The PDK used here is IHP SG13G2 with a modified .lib file: the timing, capacitance and power values were changed, while the .lef, .gds and wire RC files are unchanged. All results below are for the modified .lib, and differ from what the original PDK gives.

==> config.mk <==
export PLATFORM = ihp-sg13g2
export DESIGN_NAME = ks_sub8_pipe
export DESIGN_NICKNAME = d
export VERILOG_FILES = /design/src/rtl/ks_pkg.sv /design/src/rtl/ks_prefix_level.sv /design/src/rtl/ks_sub8_pipe.sv
export SDC_FILE = /design/constraint.sdc
export NUM_CORES = 1
export LEC_CHECK = 0
export CORE_ASPECT_RATIO = 0.8
export CORE_MARGIN = 30
export CORE_UTILIZATION = 55
export DETAILED_ROUTE_END_ITERATION = 16
export DONT_BUFFER_PORTS = 1
export LIB_FILES = /design/modified/sg13g2_stdcell_typ_1p20V_25C.lib
export PLACE_DENSITY = 0.75
export SLEW_MARGIN = 20
export SYNTH_ARGS = -nofsm -noshare
export SYNTH_HDL_FRONTEND = slang
export SYNTH_SLANG_ARGS = --single-unit
==> constraint.sdc <==
create_clock -name clk -period 0.9 [get_ports clk]
set_input_delay 0.045 -clock clk [delete_from_list [all_inputs] [get_ports clk]]
set_output_delay 0.045 -clock clk [all_outputs]
set_load 0.005 [all_outputs]
==> src/rtl/ks_pkg.sv <==
// ks_pkg - shared types and constants for the Kogge-Stone subtractor.
//   KS_W        operand width (8 only)
//   KS_LEVELS   number of prefix levels, log2(KS_W)
//   gp_t        per-bit generate/propagate vectors
//   sub_flags_t borrow-out, signed overflow and zero flags
package ks_pkg;

    localparam int KS_W      = 8;
    localparam int KS_LEVELS = 3;

    typedef struct packed {
        logic [KS_W-1:0] g;
        logic [KS_W-1:0] p;
    } gp_t;

    typedef struct packed {
        logic bout;
        logic ovf;
        logic zero;
    } sub_flags_t;

endpackage

==> src/rtl/ks_prefix_level.sv <==
// ks_prefix_level - one combinational Kogge-Stone prefix level.
//   SPAN    distance to the lower partner bit (1, 2 or 4)
//   gp_in   group (G, P) pairs from the previous level
//   gp_out  group (G, P) pairs after this level
// Bits below SPAN already cover bit 0 (and therefore the folded carry-in),
// so they pass through. Bits whose partner is one of those are grey cells:
// their G becomes a final carry and their P is no longer needed. The rest
// are black cells that combine both G and P.
module ks_prefix_level
    import ks_pkg::*;
#(
    parameter int SPAN = 1
) (
    input  gp_t gp_in,
    output gp_t gp_out
);

    logic [KS_W-1:0] g_o;
    logic [KS_W-1:0] p_o;

    for (genvar j = 0; j < KS_W; j++) begin : g_bit
        if (j >= SPAN) begin : g_cell
            assign g_o[j] = gp_in.g[j] | (gp_in.p[j] & gp_in.g[j-SPAN]);
            assign p_o[j] = gp_in.p[j] & gp_in.p[j-SPAN];
        end else begin : g_pass
            assign g_o[j] = gp_in.g[j];
            assign p_o[j] = gp_in.p[j];
        end
    end

    always_comb begin
        gp_out.g = g_o;
        gp_out.p = p_o;
    end

endmodule

==> src/rtl/ks_sub8_pipe.sv <==
// ks_sub8_pipe - pipelined 8-bit Kogge-Stone subtractor, d = a - b - bin.
//   clk, rst_n           clock, async active-low reset
//   in_valid, in_ready   operand handshake (a, b, bin)
//   out_valid, out_ready result handshake (d, bout, ovf, zero)
// Stages: S1 captures raw g/p and cin, S2/S3 hold prefix levels 1 and 2,
// OUT holds level 3 plus the sum and flags. Every stage advances on a single
// global enable (no stall), so bubbles are kept rather than compressed.
module ks_sub8_pipe
    import ks_pkg::*;
#(
    parameter int W = KS_W
) (
    input  logic         clk,
    input  logic         rst_n,
    input  logic         in_valid,
    output logic         in_ready,
    input  logic [W-1:0] a,
    input  logic [W-1:0] b,
    input  logic         bin,
    output logic         out_valid,
    input  logic         out_ready,
    output logic [W-1:0] d,
    output logic         bout,
    output logic         ovf,
    output logic         zero
);

    logic       stall;
    logic       en;

    logic       s1_valid, s2_valid, s3_valid, out_valid_q;
    gp_t        s1_gp;
    logic       s1_cin, s2_cin, s3_cin;
    gp_t        s2_gp, s3_gp;
    logic [W-1:0] s2_p, s3_p;

    logic [W-1:0] d_q;
    sub_flags_t   flags_q;

    gp_t        lvl_in  [KS_LEVELS];
    gp_t        lvl_out [KS_LEVELS];

    logic [W-1:0] carry;
    logic [W-1:0] d_next;
    sub_flags_t   flags_next;

    assign stall    = out_valid_q & ~out_ready;
    assign en       = ~stall;
    assign in_ready = en;

    // cin sits at position -1; folding it into bit 0 with a grey cell before
    // level 1 lets three levels (spans 1, 2, 4) resolve every carry.
    always_comb begin
        lvl_in[0].g = {s1_gp.g[W-1:1], s1_gp.g[0] | (s1_gp.p[0] & s1_cin)};
        lvl_in[0].p = s1_gp.p;
    end
    assign lvl_in[1] = s2_gp;
    assign lvl_in[2] = s3_gp;

    for (genvar i = 0; i < KS_LEVELS; i++) begin : g_level
        ks_prefix_level #(.SPAN(1 << i)) u_level (
            .gp_in  (lvl_in[i]),
            .gp_out (lvl_out[i])
        );
    end

    // Final G of bit i is the carry into bit i+1.
    assign carry  = {lvl_out[2].g[W-2:0], s3_cin};
    assign d_next = s3_p ^ carry;

    always_comb begin
        flags_next.bout = ~lvl_out[2].g[W-1];
        flags_next.ovf  = lvl_out[2].g[W-1] ^ lvl_out[2].g[W-2];
        flags_next.zero = (d_next == '0);
    end

    always_ff @(posedge clk or negedge rst_n) begin
        if (!rst_n) begin
            s1_valid    <= 1'b0;
            s2_valid    <= 1'b0;
            s3_valid    <= 1'b0;
            out_valid_q <= 1'b0;
            s1_gp       <= '0;
            s1_cin      <= 1'b0;
            s2_gp       <= '0;
            s2_p        <= '0;
            s2_cin      <= 1'b0;
            s3_gp       <= '0;
            s3_p        <= '0;
            s3_cin      <= 1'b0;
            d_q         <= '0;
            flags_q     <= '0;
        end else if (en) begin
            s1_valid    <= in_valid;
            s2_valid    <= s1_valid;
            s3_valid    <= s2_valid;
            out_valid_q <= s3_valid;
            if (in_valid) begin
                s1_gp.g <= a & ~b;
                s1_gp.p <= a ^ ~b;
                s1_cin  <= ~bin;
            end
            s2_gp  <= lvl_out[0];
            s2_p   <= s1_gp.p;
            s2_cin <= s1_cin;
            s3_gp  <= lvl_out[1];
            s3_p   <= s2_p;
            s3_cin <= s2_cin;
            // Output data only moves with a real result, so it holds otherwise.
            if (s3_valid) begin
                d_q     <= d_next;
                flags_q <= flags_next;
            end
        end
    end

    assign out_valid = out_valid_q;
    assign d         = d_q;
    assign bout      = flags_q.bout;
    assign ovf       = flags_q.ovf;
    assign zero      = flags_q.zero;

endmodule

==> ihp-sg13g2_excerpts/config.mk <==
# Some lines of ihp-sg13g2/config.mk
# The design's config.mk overrides what is set with ?=.
export DONT_USE_CELLS += \
sg13g2_lgcp_1 \
sg13g2_sighold \
sg13g2_slgcp_1 \
sg13g2_dfrbp_2
export IO_PLACER_V ?= Metal2
export IO_PLACER_H ?= Metal3
export MIN_ROUTING_LAYER    ?= Metal2
export MAX_ROUTING_LAYER    ?= Metal5
==> ihp-sg13g2_excerpts/tech.lef <==
# Some lines of ihp-sg13g2/lef/sg13g2_tech.lef
LAYER Metal2
  TYPE ROUTING ;
  DIRECTION VERTICAL ;
  PITCH 0.48 ;
  WIDTH 0.20 ;
END Metal2
LAYER Metal3
  TYPE ROUTING ;
  DIRECTION HORIZONTAL ;
  PITCH 0.42 ;
  WIDTH 0.20 ;
END Metal3
LAYER Metal4
  TYPE ROUTING ;
  DIRECTION VERTICAL ;
  PITCH 0.48 ;
  WIDTH 0.20 ;
END Metal4
LAYER Metal5
  TYPE ROUTING ;
  DIRECTION HORIZONTAL ;
  PITCH 0.42 ;
  WIDTH 0.20 ;
END Metal5
# Some lines of ihp-sg13g2/lef/sg13g2_stdcell.lef
SITE CoreSite
  CLASS CORE ;
  SIZE 0.48 BY 3.78 ;
END CoreSite
==> ihp-sg13g2_excerpts/setRC.tcl <==
# Some lines of ihp-sg13g2/setRC.tcl
# kohm/um and pF/um, for estimates until the routed wires are extracted.
set_layer_rc -layer Metal2 -resistance 2.53519E-03 -capacitance 1.69121E-04
set_layer_rc -layer Metal3 -resistance 1.54329E-03 -capacitance 1.82832E-04
set_layer_rc -layer Metal4 -resistance 6.31424E-04 -capacitance 1.66454E-04
set_layer_rc -layer Metal5 -resistance 6.84051E-04 -capacitance 8.57431E-05
set_wire_rc -signal -resistance 2.07259E-03 -capacitance 1.73072E-04
set_wire_rc -clock -resistance 2.48603E-03 -capacitance 1.44812E-04
==> ihp-sg13g2_excerpts/modified/cells.lib <==
/* modified .lib: these are not the original PDK's values */
/* An excerpt, not the whole library; the values are the modified ones that the flow read. Cells:
   for some kinds of gate, the type with the most total area after synthesis. Some cells of the
   worst setup path after synthesis are included. Some of that path's arcs have their delay table,
   with only the index points near the path's slews and loads. Where several tables fit an arc's
   edges, the slowest sets its delay; tables that set no delay on this path are left out. The other
   tables are samples, cut to their first index points. Everything else is left out. */
/* /design/modified/sg13g2_stdcell_typ_1p20V_25C.lib (modified) */
library (sg13g2_stdcell_typ_1p20V_25C) {
  delay_model : table_lookup;
  capacitive_load_unit (1,pf);
  leakage_power_unit : "1pW";
  time_unit : "1ns";
  voltage_unit : "1V";
  nom_voltage : 1.2;
  power_lut_template (POWER_7x7ds1) {
    variable_1 : input_transition_time;
    variable_2 : total_output_net_capacitance;
  }
  lu_table_template (TIMING_DELAY_7x7ds1) {
    variable_1 : input_net_transition;
    variable_2 : total_output_net_capacitance;
  }
  power_lut_template (passive_POWER_7x1ds1) {
    variable_1 : input_transition_time;
  }
  cell (sg13g2_a21oi_1) {
    area : 9.072;
    cell_leakage_power : 148.82;
    pin (Y) {
      direction : "output";
      function : "!((A1*A2)+B1)";
      timing () {
        related_pin : "A1";
        timing_sense : negative_unate;
        timing_type : combinational;
        cell_rise (TIMING_DELAY_7x7ds1) {
          index_1 ("0.0186, 0.0966");
          index_2 ("0.001, 0.0234, 0.039");
          values ( \
            "0.0342444, 0.130453, 0.196177", \
            "0.0530329, 0.154148, 0.220182" \
          );
        }
      }
    }
    pin (A1) {
      direction : "input";
      capacitance : 0.00334545;
      rise_capacitance : 0.00331437;
      fall_capacitance : 0.00337653;
    }
    pin (A2) {
      direction : "input";
      capacitance : 0.00338493;
      rise_capacitance : 0.00343636;
      fall_capacitance : 0.00333351;
    }
    pin (B1) {
      direction : "input";
      capacitance : 0.0031949;
      rise_capacitance : 0.00327317;
      fall_capacitance : 0.00311665;
    }
  }
  cell (sg13g2_buf_4) {
    area : 14.5152;
    cell_leakage_power : 414.945;
    pin (X) {
      direction : "output";
      function : "A";
      timing () {
        related_pin : "A";
        timing_sense : positive_unate;
        timing_type : combinational;
        cell_rise (TIMING_DELAY_7x7ds1) {
          index_1 ("0.0186, 0.0966");
          index_2 ("0.001, 0.0936");
          values ( \
            "0.0729886, 0.150866", \
            "0.115939, 0.195035" \
          );
        }
      }
    }
    pin (A) {
      direction : "input";
      capacitance : 0.00318385;
      rise_capacitance : 0.00331891;
      fall_capacitance : 0.00304879;
    }
  }
  cell (sg13g2_dfrbpq_1) {
    area : 48.9888;
    cell_leakage_power : 638.145;
    pin (Q) {
      direction : "output";
      function : "IQ";
      timing () {
        related_pin : "CLK";
        timing_sense : non_unate;
        timing_type : rising_edge;
        cell_fall (TIMING_DELAY_7x7ds1) {
          index_1 ("0.0186, 0.0966, 0.174");
          index_2 ("0.001, 0.0234, 0.039");
          values ( \
            "0.129599, 0.175659, 0.204734", \
            "0.161191, 0.207357, 0.236547", \
            "0.182429, 0.22857, 0.257728" \
          );
        }
      }
    }
    pin (CLK) {
      direction : "input";
      capacitance : 0.00254811;
      rise_capacitance : 0.0027318;
      fall_capacitance : 0.00233379;
      internal_power () {
        rise_power (passive_POWER_7x1ds1) {
          index_1 ("0.0186, 0.0966");
          values ( \
            "0.00839557, 0.00810198" \
          );
        }
      }
    }
    pin (D) {
      direction : "input";
      capacitance : 0.00130605;
      rise_capacitance : 0.00129677;
      fall_capacitance : 0.00131534;
    }
    pin (RESET_B) {
      direction : "input";
      capacitance : 0.00467973;
      rise_capacitance : 0.00468886;
      fall_capacitance : 0.00467211;
    }
    ff (IQ,IQN) {
      clear : "RESET_B'";
      clocked_on : "CLK";
      next_state : "D";
    }
  }
  cell (sg13g2_inv_1) {
    area : 5.4432;
    cell_leakage_power : 66.1534;
    pin (Y) {
      direction : "output";
      function : "!(A)";
      timing () {
        related_pin : "A";
        timing_sense : negative_unate;
        timing_type : combinational;
        cell_rise (TIMING_DELAY_7x7ds1) {
          index_1 ("0.0186, 0.0966");
          index_2 ("0.001, 0.0234, 0.039");
          values ( \
            "0.0250889, 0.103574, 0.156327", \
            "0.0485967, 0.155402, 0.210257" \
          );
        }
      }
    }
    pin (A) {
      direction : "input";
      capacitance : 0.00263805;
      rise_capacitance : 0.00268566;
      fall_capacitance : 0.00259045;
    }
  }
  cell (sg13g2_mux2_1) {
    area : 18.144;
    cell_leakage_power : 246.339;
    pin (X) {
      direction : "output";
      function : "(!S*A0)+(S*A1)";
      timing () {
        related_pin : "A0";
        timing_sense : positive_unate;
        timing_type : combinational;
        cell_rise (TIMING_DELAY_7x7ds1) {
          index_1 ("0.0186, 0.0966, 0.174");
          index_2 ("0.001, 0.0234, 0.039");
          values ( \
            "0.0738744, 0.139909, 0.181417", \
            "0.107082, 0.173428, 0.215026", \
            "0.12968, 0.196861, 0.238592" \
          );
        }
      }
      internal_power () {
        related_pin : "S";
        rise_power (POWER_7x7ds1) {
          index_1 ("0.0186, 0.0966, 0.174");
          index_2 ("0.001, 0.0234, 0.039");
          values ( \
            "0.00635374, 0.00662016, 0.00663941", \
            "0.0062898, 0.00654271, 0.00658359", \
            "0.00626796, 0.00647131, 0.00651443" \
          );
        }
      }
    }
    pin (A0) {
      direction : "input";
      capacitance : 0.00269713;
      rise_capacitance : 0.00273832;
      fall_capacitance : 0.00265594;
    }
    pin (A1) {
      direction : "input";
      capacitance : 0.00279807;
      rise_capacitance : 0.00283909;
      fall_capacitance : 0.00275705;
    }
    pin (S) {
      direction : "input";
      capacitance : 0.0048988;
      rise_capacitance : 0.00494369;
      fall_capacitance : 0.00485391;
    }
  }
  cell (sg13g2_nand2_1) {
    area : 7.2576;
    cell_leakage_power : 101.557;
    pin (Y) {
      direction : "output";
      function : "!(A*B)";
    }
    pin (A) {
      direction : "input";
      capacitance : 0.00328996;
      rise_capacitance : 0.00333751;
      fall_capacitance : 0.00324241;
    }
    pin (B) {
      direction : "input";
      capacitance : 0.00339506;
      rise_capacitance : 0.00352947;
      fall_capacitance : 0.00326063;
    }
  }
  cell (sg13g2_nand4_1) {
    area : 10.8864;
    pin (Y) {
      direction : "output";
      function : "!(A*B*C*D)";
      timing () {
        related_pin : "D";
        timing_sense : negative_unate;
        timing_type : combinational;
        cell_fall (TIMING_DELAY_7x7ds1) {
          index_1 ("0.0966, 0.174");
          index_2 ("0.001, 0.0234");
          values ( \
            "0.10553, 0.281285", \
            "0.122705, 0.304033" \
          );
        }
      }
    }
    pin (A) {
      direction : "input";
      capacitance : 0.00327297;
      rise_capacitance : 0.00330882;
      fall_capacitance : 0.00323712;
    }
    pin (B) {
      direction : "input";
      capacitance : 0.00343179;
      rise_capacitance : 0.00354196;
      fall_capacitance : 0.00332161;
    }
    pin (C) {
      direction : "input";
      capacitance : 0.00345314;
      rise_capacitance : 0.0035778;
      fall_capacitance : 0.00332848;
    }
    pin (D) {
      direction : "input";
      capacitance : 0.00341925;
      rise_capacitance : 0.00355825;
      fall_capacitance : 0.00328026;
    }
  }
  cell (sg13g2_nor2_1) {
    area : 7.2576;
    cell_leakage_power : 97.0205;
    pin (Y) {
      direction : "output";
      function : "!(A+B)";
    }
    pin (A) {
      direction : "input";
      capacitance : 0.00328393;
      rise_capacitance : 0.00325315;
      fall_capacitance : 0.00331471;
    }
    pin (B) {
      direction : "input";
      capacitance : 0.00315258;
      rise_capacitance : 0.00323219;
      fall_capacitance : 0.00307297;
    }
  }
  cell (sg13g2_nor4_2) {
    area : 21.7728;
    pin (Y) {
      direction : "output";
      function : "!(A+B+C+D)";
      timing () {
        related_pin : "A";
        timing_sense : negative_unate;
        timing_type : combinational;
        cell_rise (TIMING_DELAY_7x7ds1) {
          index_1 ("0.0966, 0.174");
          index_2 ("0.001, 0.0468");
          values ( \
            "0.13666, 0.41212", \
            "0.153314, 0.431654" \
          );
        }
      }
    }
    pin (A) {
      direction : "input";
      capacitance : 0.00621959;
      rise_capacitance : 0.00614774;
      fall_capacitance : 0.00629143;
    }
    pin (B) {
      direction : "input";
      capacitance : 0.00617453;
      rise_capacitance : 0.00615579;
      fall_capacitance : 0.00619326;
    }
    pin (C) {
      direction : "input";
      capacitance : 0.00612582;
      rise_capacitance : 0.00615616;
      fall_capacitance : 0.00609549;
    }
    pin (D) {
      direction : "input";
      capacitance : 0.00597669;
      rise_capacitance : 0.00617617;
      fall_capacitance : 0.0057772;
    }
  }
  cell (sg13g2_o21ai_1) {
    area : 9.072;
    cell_leakage_power : 168.431;
    pin (Y) {
      direction : "output";
      function : "!((A1+A2)*B1)";
      timing () {
        related_pin : "A1";
        timing_sense : negative_unate;
        timing_type : combinational;
        cell_rise (TIMING_DELAY_7x7ds1) {
          index_1 ("0.0186, 0.0966");
          index_2 ("0.001, 0.0234");
          values ( \
            "0.0868939, 0.290715", \
            "0.123953, 0.332842" \
          );
        }
      }
      internal_power () {
        related_pin : "B1";
        rise_power (POWER_7x7ds1) {
          index_1 ("0.0186, 0.0966, 0.174");
          index_2 ("0.001, 0.0234");
          values ( \
            "0.00207137, 0.00269951", \
            "0.00188378, 0.00241082", \
            "0.00206514, 0.0022339" \
          );
        }
      }
    }
    pin (A1) {
      direction : "input";
      capacitance : 0.00370871;
      rise_capacitance : 0.0038106;
      fall_capacitance : 0.00360681;
    }
    pin (A2) {
      direction : "input";
      capacitance : 0.00367466;
      rise_capacitance : 0.00388029;
      fall_capacitance : 0.00346903;
    }
    pin (B1) {
      direction : "input";
      capacitance : 0.00353059;
      rise_capacitance : 0.00362958;
      fall_capacitance : 0.0034316;
    }
  }
  cell (sg13g2_xor2_1) {
    area : 14.5152;
    cell_leakage_power : 292.011;
    pin (X) {
      direction : "output";
      function : "(A^B)";
      timing () {
        related_pin : "A";
        timing_sense : positive_unate;
        timing_type : combinational;
        when : "!B";
        cell_fall (TIMING_DELAY_7x7ds1) {
          index_1 ("0.0186, 0.0966");
          index_2 ("0.001, 0.0234, 0.039");
          values ( \
            "0.116584, 0.198423, 0.245523", \
            "0.155054, 0.238242, 0.285576" \
          );
        }
      }
    }
    pin (A) {
      direction : "input";
      capacitance : 0.00476857;
      rise_capacitance : 0.00482533;
      fall_capacitance : 0.00471181;
    }
    pin (B) {
      direction : "input";
      capacitance : 0.00426256;
      rise_capacitance : 0.00432992;
      fall_capacitance : 0.00419519;
    }
  }
}
(results with the modified .lib)
# Use of the excerpt's cells after synthesis
# synth_cells_by_type
cell_type	count	area_um2
dfrbpq_1	76	3723.1
mux2_1	28	508.0
o21ai_1	34	308.4
a21oi_1	30	272.2
xor2_1	15	217.7
nand2_1	23	166.9
nor2_1	13	94.3
inv_1	11	59.9
buf_4	4	58.1
nor4_2	1	21.8
nand4_1	1	10.9
types not in the excerpt (7)	34	323.0
total	270	5764.3

# Cell delays on the worst setup path before layout
# No wires, ideal clock.
# synth_launch
path_type	reg2reg
launch_clk_at_ns	0.0000
# synth_path_arcs
cell_type	pins	edge_in_out	input_transition_ns	load_pF	arc_delay_ns	t_out_ns
dfrbpq_1	CLK to Q	rise to fall	0.0000	0.0107	0.1421	0.1421
xor2_1	A to X	fall to fall	0.0356	0.0090	0.1541	0.2962
nor4_2	A to Y	fall to rise	0.0978	0.0036	0.1523	0.4485
nand4_1	D to Y	rise to fall	0.1000	0.0036	0.1268	0.5753
o21ai_1	A1 to Y	fall to rise	0.0829	0.0013	0.1202	0.6955
# synth_path_end
t_arrival_ns	0.6955
t_required_ns	0.7878
slack_ns	0.0923

(results with the modified .lib)
==> summary by stage <==
Run status
The run finished, with violations left. The checks that failed: negative hold slack, max-fanout violations.

Drt
The antenna violation net count after detailed routing is 0. Summed over all nets, wire length on Metal4 after detailed routing comes to 70 um. After detailed routing, the average wire length per cell comes to 26.1 um. The total DRC errors in the routed layout is 0. The total via count in the routed design is 2,027. After detailed routing, the total wire length is 8820 um.

The number of violations reported at the end of detailed-routing iteration 0 is 90. The first TritonRoute pass finished after 4 iterations. The detailed router put a total of 4470 um of wire on Metal2. Dividing the detail-routed via count by the number of cells gives 6.00. The routed design uses 4290 um of Metal3 wire.

Timing
For the pin with the worst max-slew slack, the measured transition is 182 ps. The maximum clock rate is 1140 MHz. The max-fanout violation count is 1. For the final database, setup skew stands at 5.82 ps. The hold violation total from the final report was 76.

The max-slew violation count was 0. Setup slack on the critical path of the routed design comes to 22.4 ps. The worst pin sits at a relative slew slack of 92.8%. Setup repair after global routing could not meet its margin everywhere. Counting I/O delays and the setup requirement, the final critical path takes 878 ps. The worst hold margin is -189 ps. The count of endpoints failing setup in the final report is 0. Dividing the final minimum period by the clock period gives 97.5%.

Critical path
Measured in cells, the most critical reg-to-reg path has a length of 4. The flop-to-flop setup slack is 40 ps. In this run the critical register-to-register path is launched from lvl_in[11]$_DFFE_PN0N_.

The cell occurring most often along the worst timing path is buf_16. The worst setup path is launched from a flip-flop. The type of the setup path with the least slack is flip-flop to output port.

At the worst endpoint, the arrival time is 830 ps. The total buffers and inverters traversed by the critical path is 3. The critical-path cell with the highest stage delay is dfrbpq_1. The kind of cell with the highest combined delay along the critical path is buffers and inverters.

In this run the worst path has a maximum fanout of 7. The worst register-to-register path ends at zero$_DFFE_PN0P_. In this design, the stage delay of the slowest critical-path cell is 150 ps. The data required time at the worst endpoint is 850 ps. The endpoint kind of the worst setup timing path is an output port.

Traced cell by cell, the critical path runs through nand2b_1 > buf_8 > buf_16 > buf_16.

Global routing
The total congestion overflow after global routing is 0. In the global route stage, overall resource usage came out at 4.55%. The via count of the first global-routing pass is 2,153. The number of antenna violations at the first check in global routing is 0. The maximum number of pins on one net before global-route repair is 77. The global-route wire length before repair is 13,800 um.

Logic synthesis
The total nets after synthesis is 291. Ranked by total cell area, the synthesized netlist is headed by dfrbpq_1 (65%), mux2_1 (8.8%), o21ai_1 (5.4%), a21oi_1 (4.7%), xor2_1 (3.8%). The unique cell type count in the Yosys netlist is 18. The mean instance size in the synthesized netlist is 21.3 um^2.

Among all flip-flop cells after synthesis, the most frequent one is dfrbpq_1. By count the netlist is led by dfrbpq_1 (76), o21ai_1 (34), a21oi_1 (30), mux2_1 (28), nand2_1 (23). The post-synthesis cell area is 0.00576 mm^2.

The sequential area share after synthesis is 64.6%. In the synthesized netlist, the number of instances is 270. The number of storage elements in the synthesis netlist is 76. The number of warnings issued by yosys is 1. The largest total area in the synthesized netlist belongs to dfrbpq_1. After synthesis, the largest area contributor takes up 64.6% of total cell area. Among all cell types in the netlist, the one instantiated most often is dfrbpq_1.

Floorplan
The tap cell count is 0. The boundary pin count is 34. The core area is 0.0103 mm^2. The floorplan step defined a die boundary enclosing 0.0264 mm^2. The initialized floorplan defines 24 standard-cell rows. The die is 152 um tall.

The initial cell density of the core is 55.9%. Measured along the x axis, the die boundary spans 174 um.

Place
Once detailed placement completed, the half-perimeter wirelength came to 6070 um. Prior to clock tree synthesis, the placed netlist has a worst setup slack of 13.6 ps. Port buffering added 0 buffers. At the end of routability-driven placement, the weighted congestion stood at 0.511.

CTS
The cell sitting at the root of the clock tree is a buf_4. The TritonCTS clock tree is built. The clock net sink count is 76. The number of buffers inserted by hold repair at cts is 25. The clock passes through at most 2 buffers. The H-tree depth reported by CTS is 4.

The number of buffers inserted during clock tree synthesis is 17. After clock tree synthesis, the clock-pin slew on the worst setup and hold paths is 30 ps. The worst-skew pair later-pin latency is 320 ps.

Power and ir drop
IR analysis of the VDD net gives a maximum drop of 10.8 mV. After layout, the design draws a total of 9.71 mW. The cell area power density is 1400 mW/mm^2. The total leakage power is 391 nW.

Cells and area
Of the cells placed in the final design, the portion with a size suffix greater than 1 is 11.8%. The count of nets after finishing is 357. The growth of design area from synthesis to finish is 20.0%.

The final design utilization is 67.0%. The antenna cell count is 0.

Run
The max capacitance violation total is 0.

Hold path
The classification of the worst-slack hold path is primary input to async pin.
-- power breakdown --
| part | internal [mW] | switching (mW) |
|---|---|---|
| sequential | 4.91 | 0.647 |
| clock | 1.29 | 0.761 |
| combinational | 1.18 | 0.917 |
| total | 7.38 | 2.33 |
-- metrics by stage --
stage          std cells  instance area (um^2)  TNS [ps]
3_5_place_dp         286                  5860         0
6_report             338                  6910         0
3_3_place_gp         286                  5860         0
4_1_cts              336                  6800     -4.25
2_1_floorplan        270                  5760         0
5_1_grt              338                  6910     -98.7
-- worst max path at each step --
stage / depth (start not counted) / slack [ps] / start / endpoint
2_1_floorplan: 4 / 90 / lvl_in[8]$_DFFE_PN0N_ / zero$_DFFE_PN0P_
3_5_place_dp: 6 / 10 / out_valid$_DFFE_PN0N_ / lvl_in[37]$_DFFE_PN0P_
5_1_grt: 4 / -40 / out_valid$_DFFE_PN0N_ / in_ready
3_3_place_gp: 4 / 60 / lvl_in[8]$_DFFE_PN0N_ / zero$_DFFE_PN0P_
6_report: 4 / 20 / out_valid$_DFFE_PN0N_ / in_ready
4_1_cts: 4 / -4 / out_valid$_DFFE_PN0N_ / in_ready
-- registers in the layout (all words and copies together) (netlist names), 7 cells and up --
signal	cells
d	8
lvl_in	43
s2_p	7
s3_p	7
-- worst register-to-register path: stages, from the launching register on --
cell and delay (ps):
dfrbpq_2 160, xor2_1 160, nor4_2 160, nand4_1 120, o21ai_1 150
-- metal layers --
layer   track usage [%]  share of wire, %  up-vias
Metal2             9.78                51      904
Metal5                0                 0        -
Metal1                -                 -     1111
Metal3             8.43                49       12
Metal4           0.0989              0.79        0
-- cell families after synthesis --
| family | count (synthesis) | synth area share [%] |
|---|---|---|
| mux | 28 | 8.81 |
| buf+inv | 23 | 3.24 |
| flops | 76 | 64.6 |
| xor+xnor | 17 | 4.28 |
| simple gates | 61 | 8.78 |
| compound gates | 65 | 10.3 |
-- timing repair --
action | in CTS | in global routing
endpoints found under the setup margin | 1 | 35
resized for setup | 8 | 21
setup buffers | 4 | 2
pin swaps | 0 | 5
endpoints found under the hold margin | 93 | 76
-- cells in the final DEF (no fill, tap or decap), types with 2 or more instances in the layout --
master,netlist,final
dlygate4sd3_1,0,25
xnor2_1,2,2
xor2_1,15,15
buf_1,2,17
nand2b_1,10,10
dfrbpq_2,0,3
nand2_2,2,2
a21oi_1,30,30
inv_1,11,15
dfrbpq_1,76,73
mux2_1,28,28
nor2_1,13,13
buf_16,0,2
nand2_1,23,23
buf_4,4,6
buf_2,6,5
o21ai_1,34,34
nand3_1,11,11
buf_8,0,21
-- cell type report --
type | instances | area (um^2)
fill | 466 | 3410
clock buffer | 17 | 392
sequential | 76 | 3730
timing repair buffer | 59 | 858
multi-input combinational | 171 | 1850
clock inverter | 4 | 21.8
inverter | 11 | 59.9
Note: power is estimated with default switching activity, not from simulation.
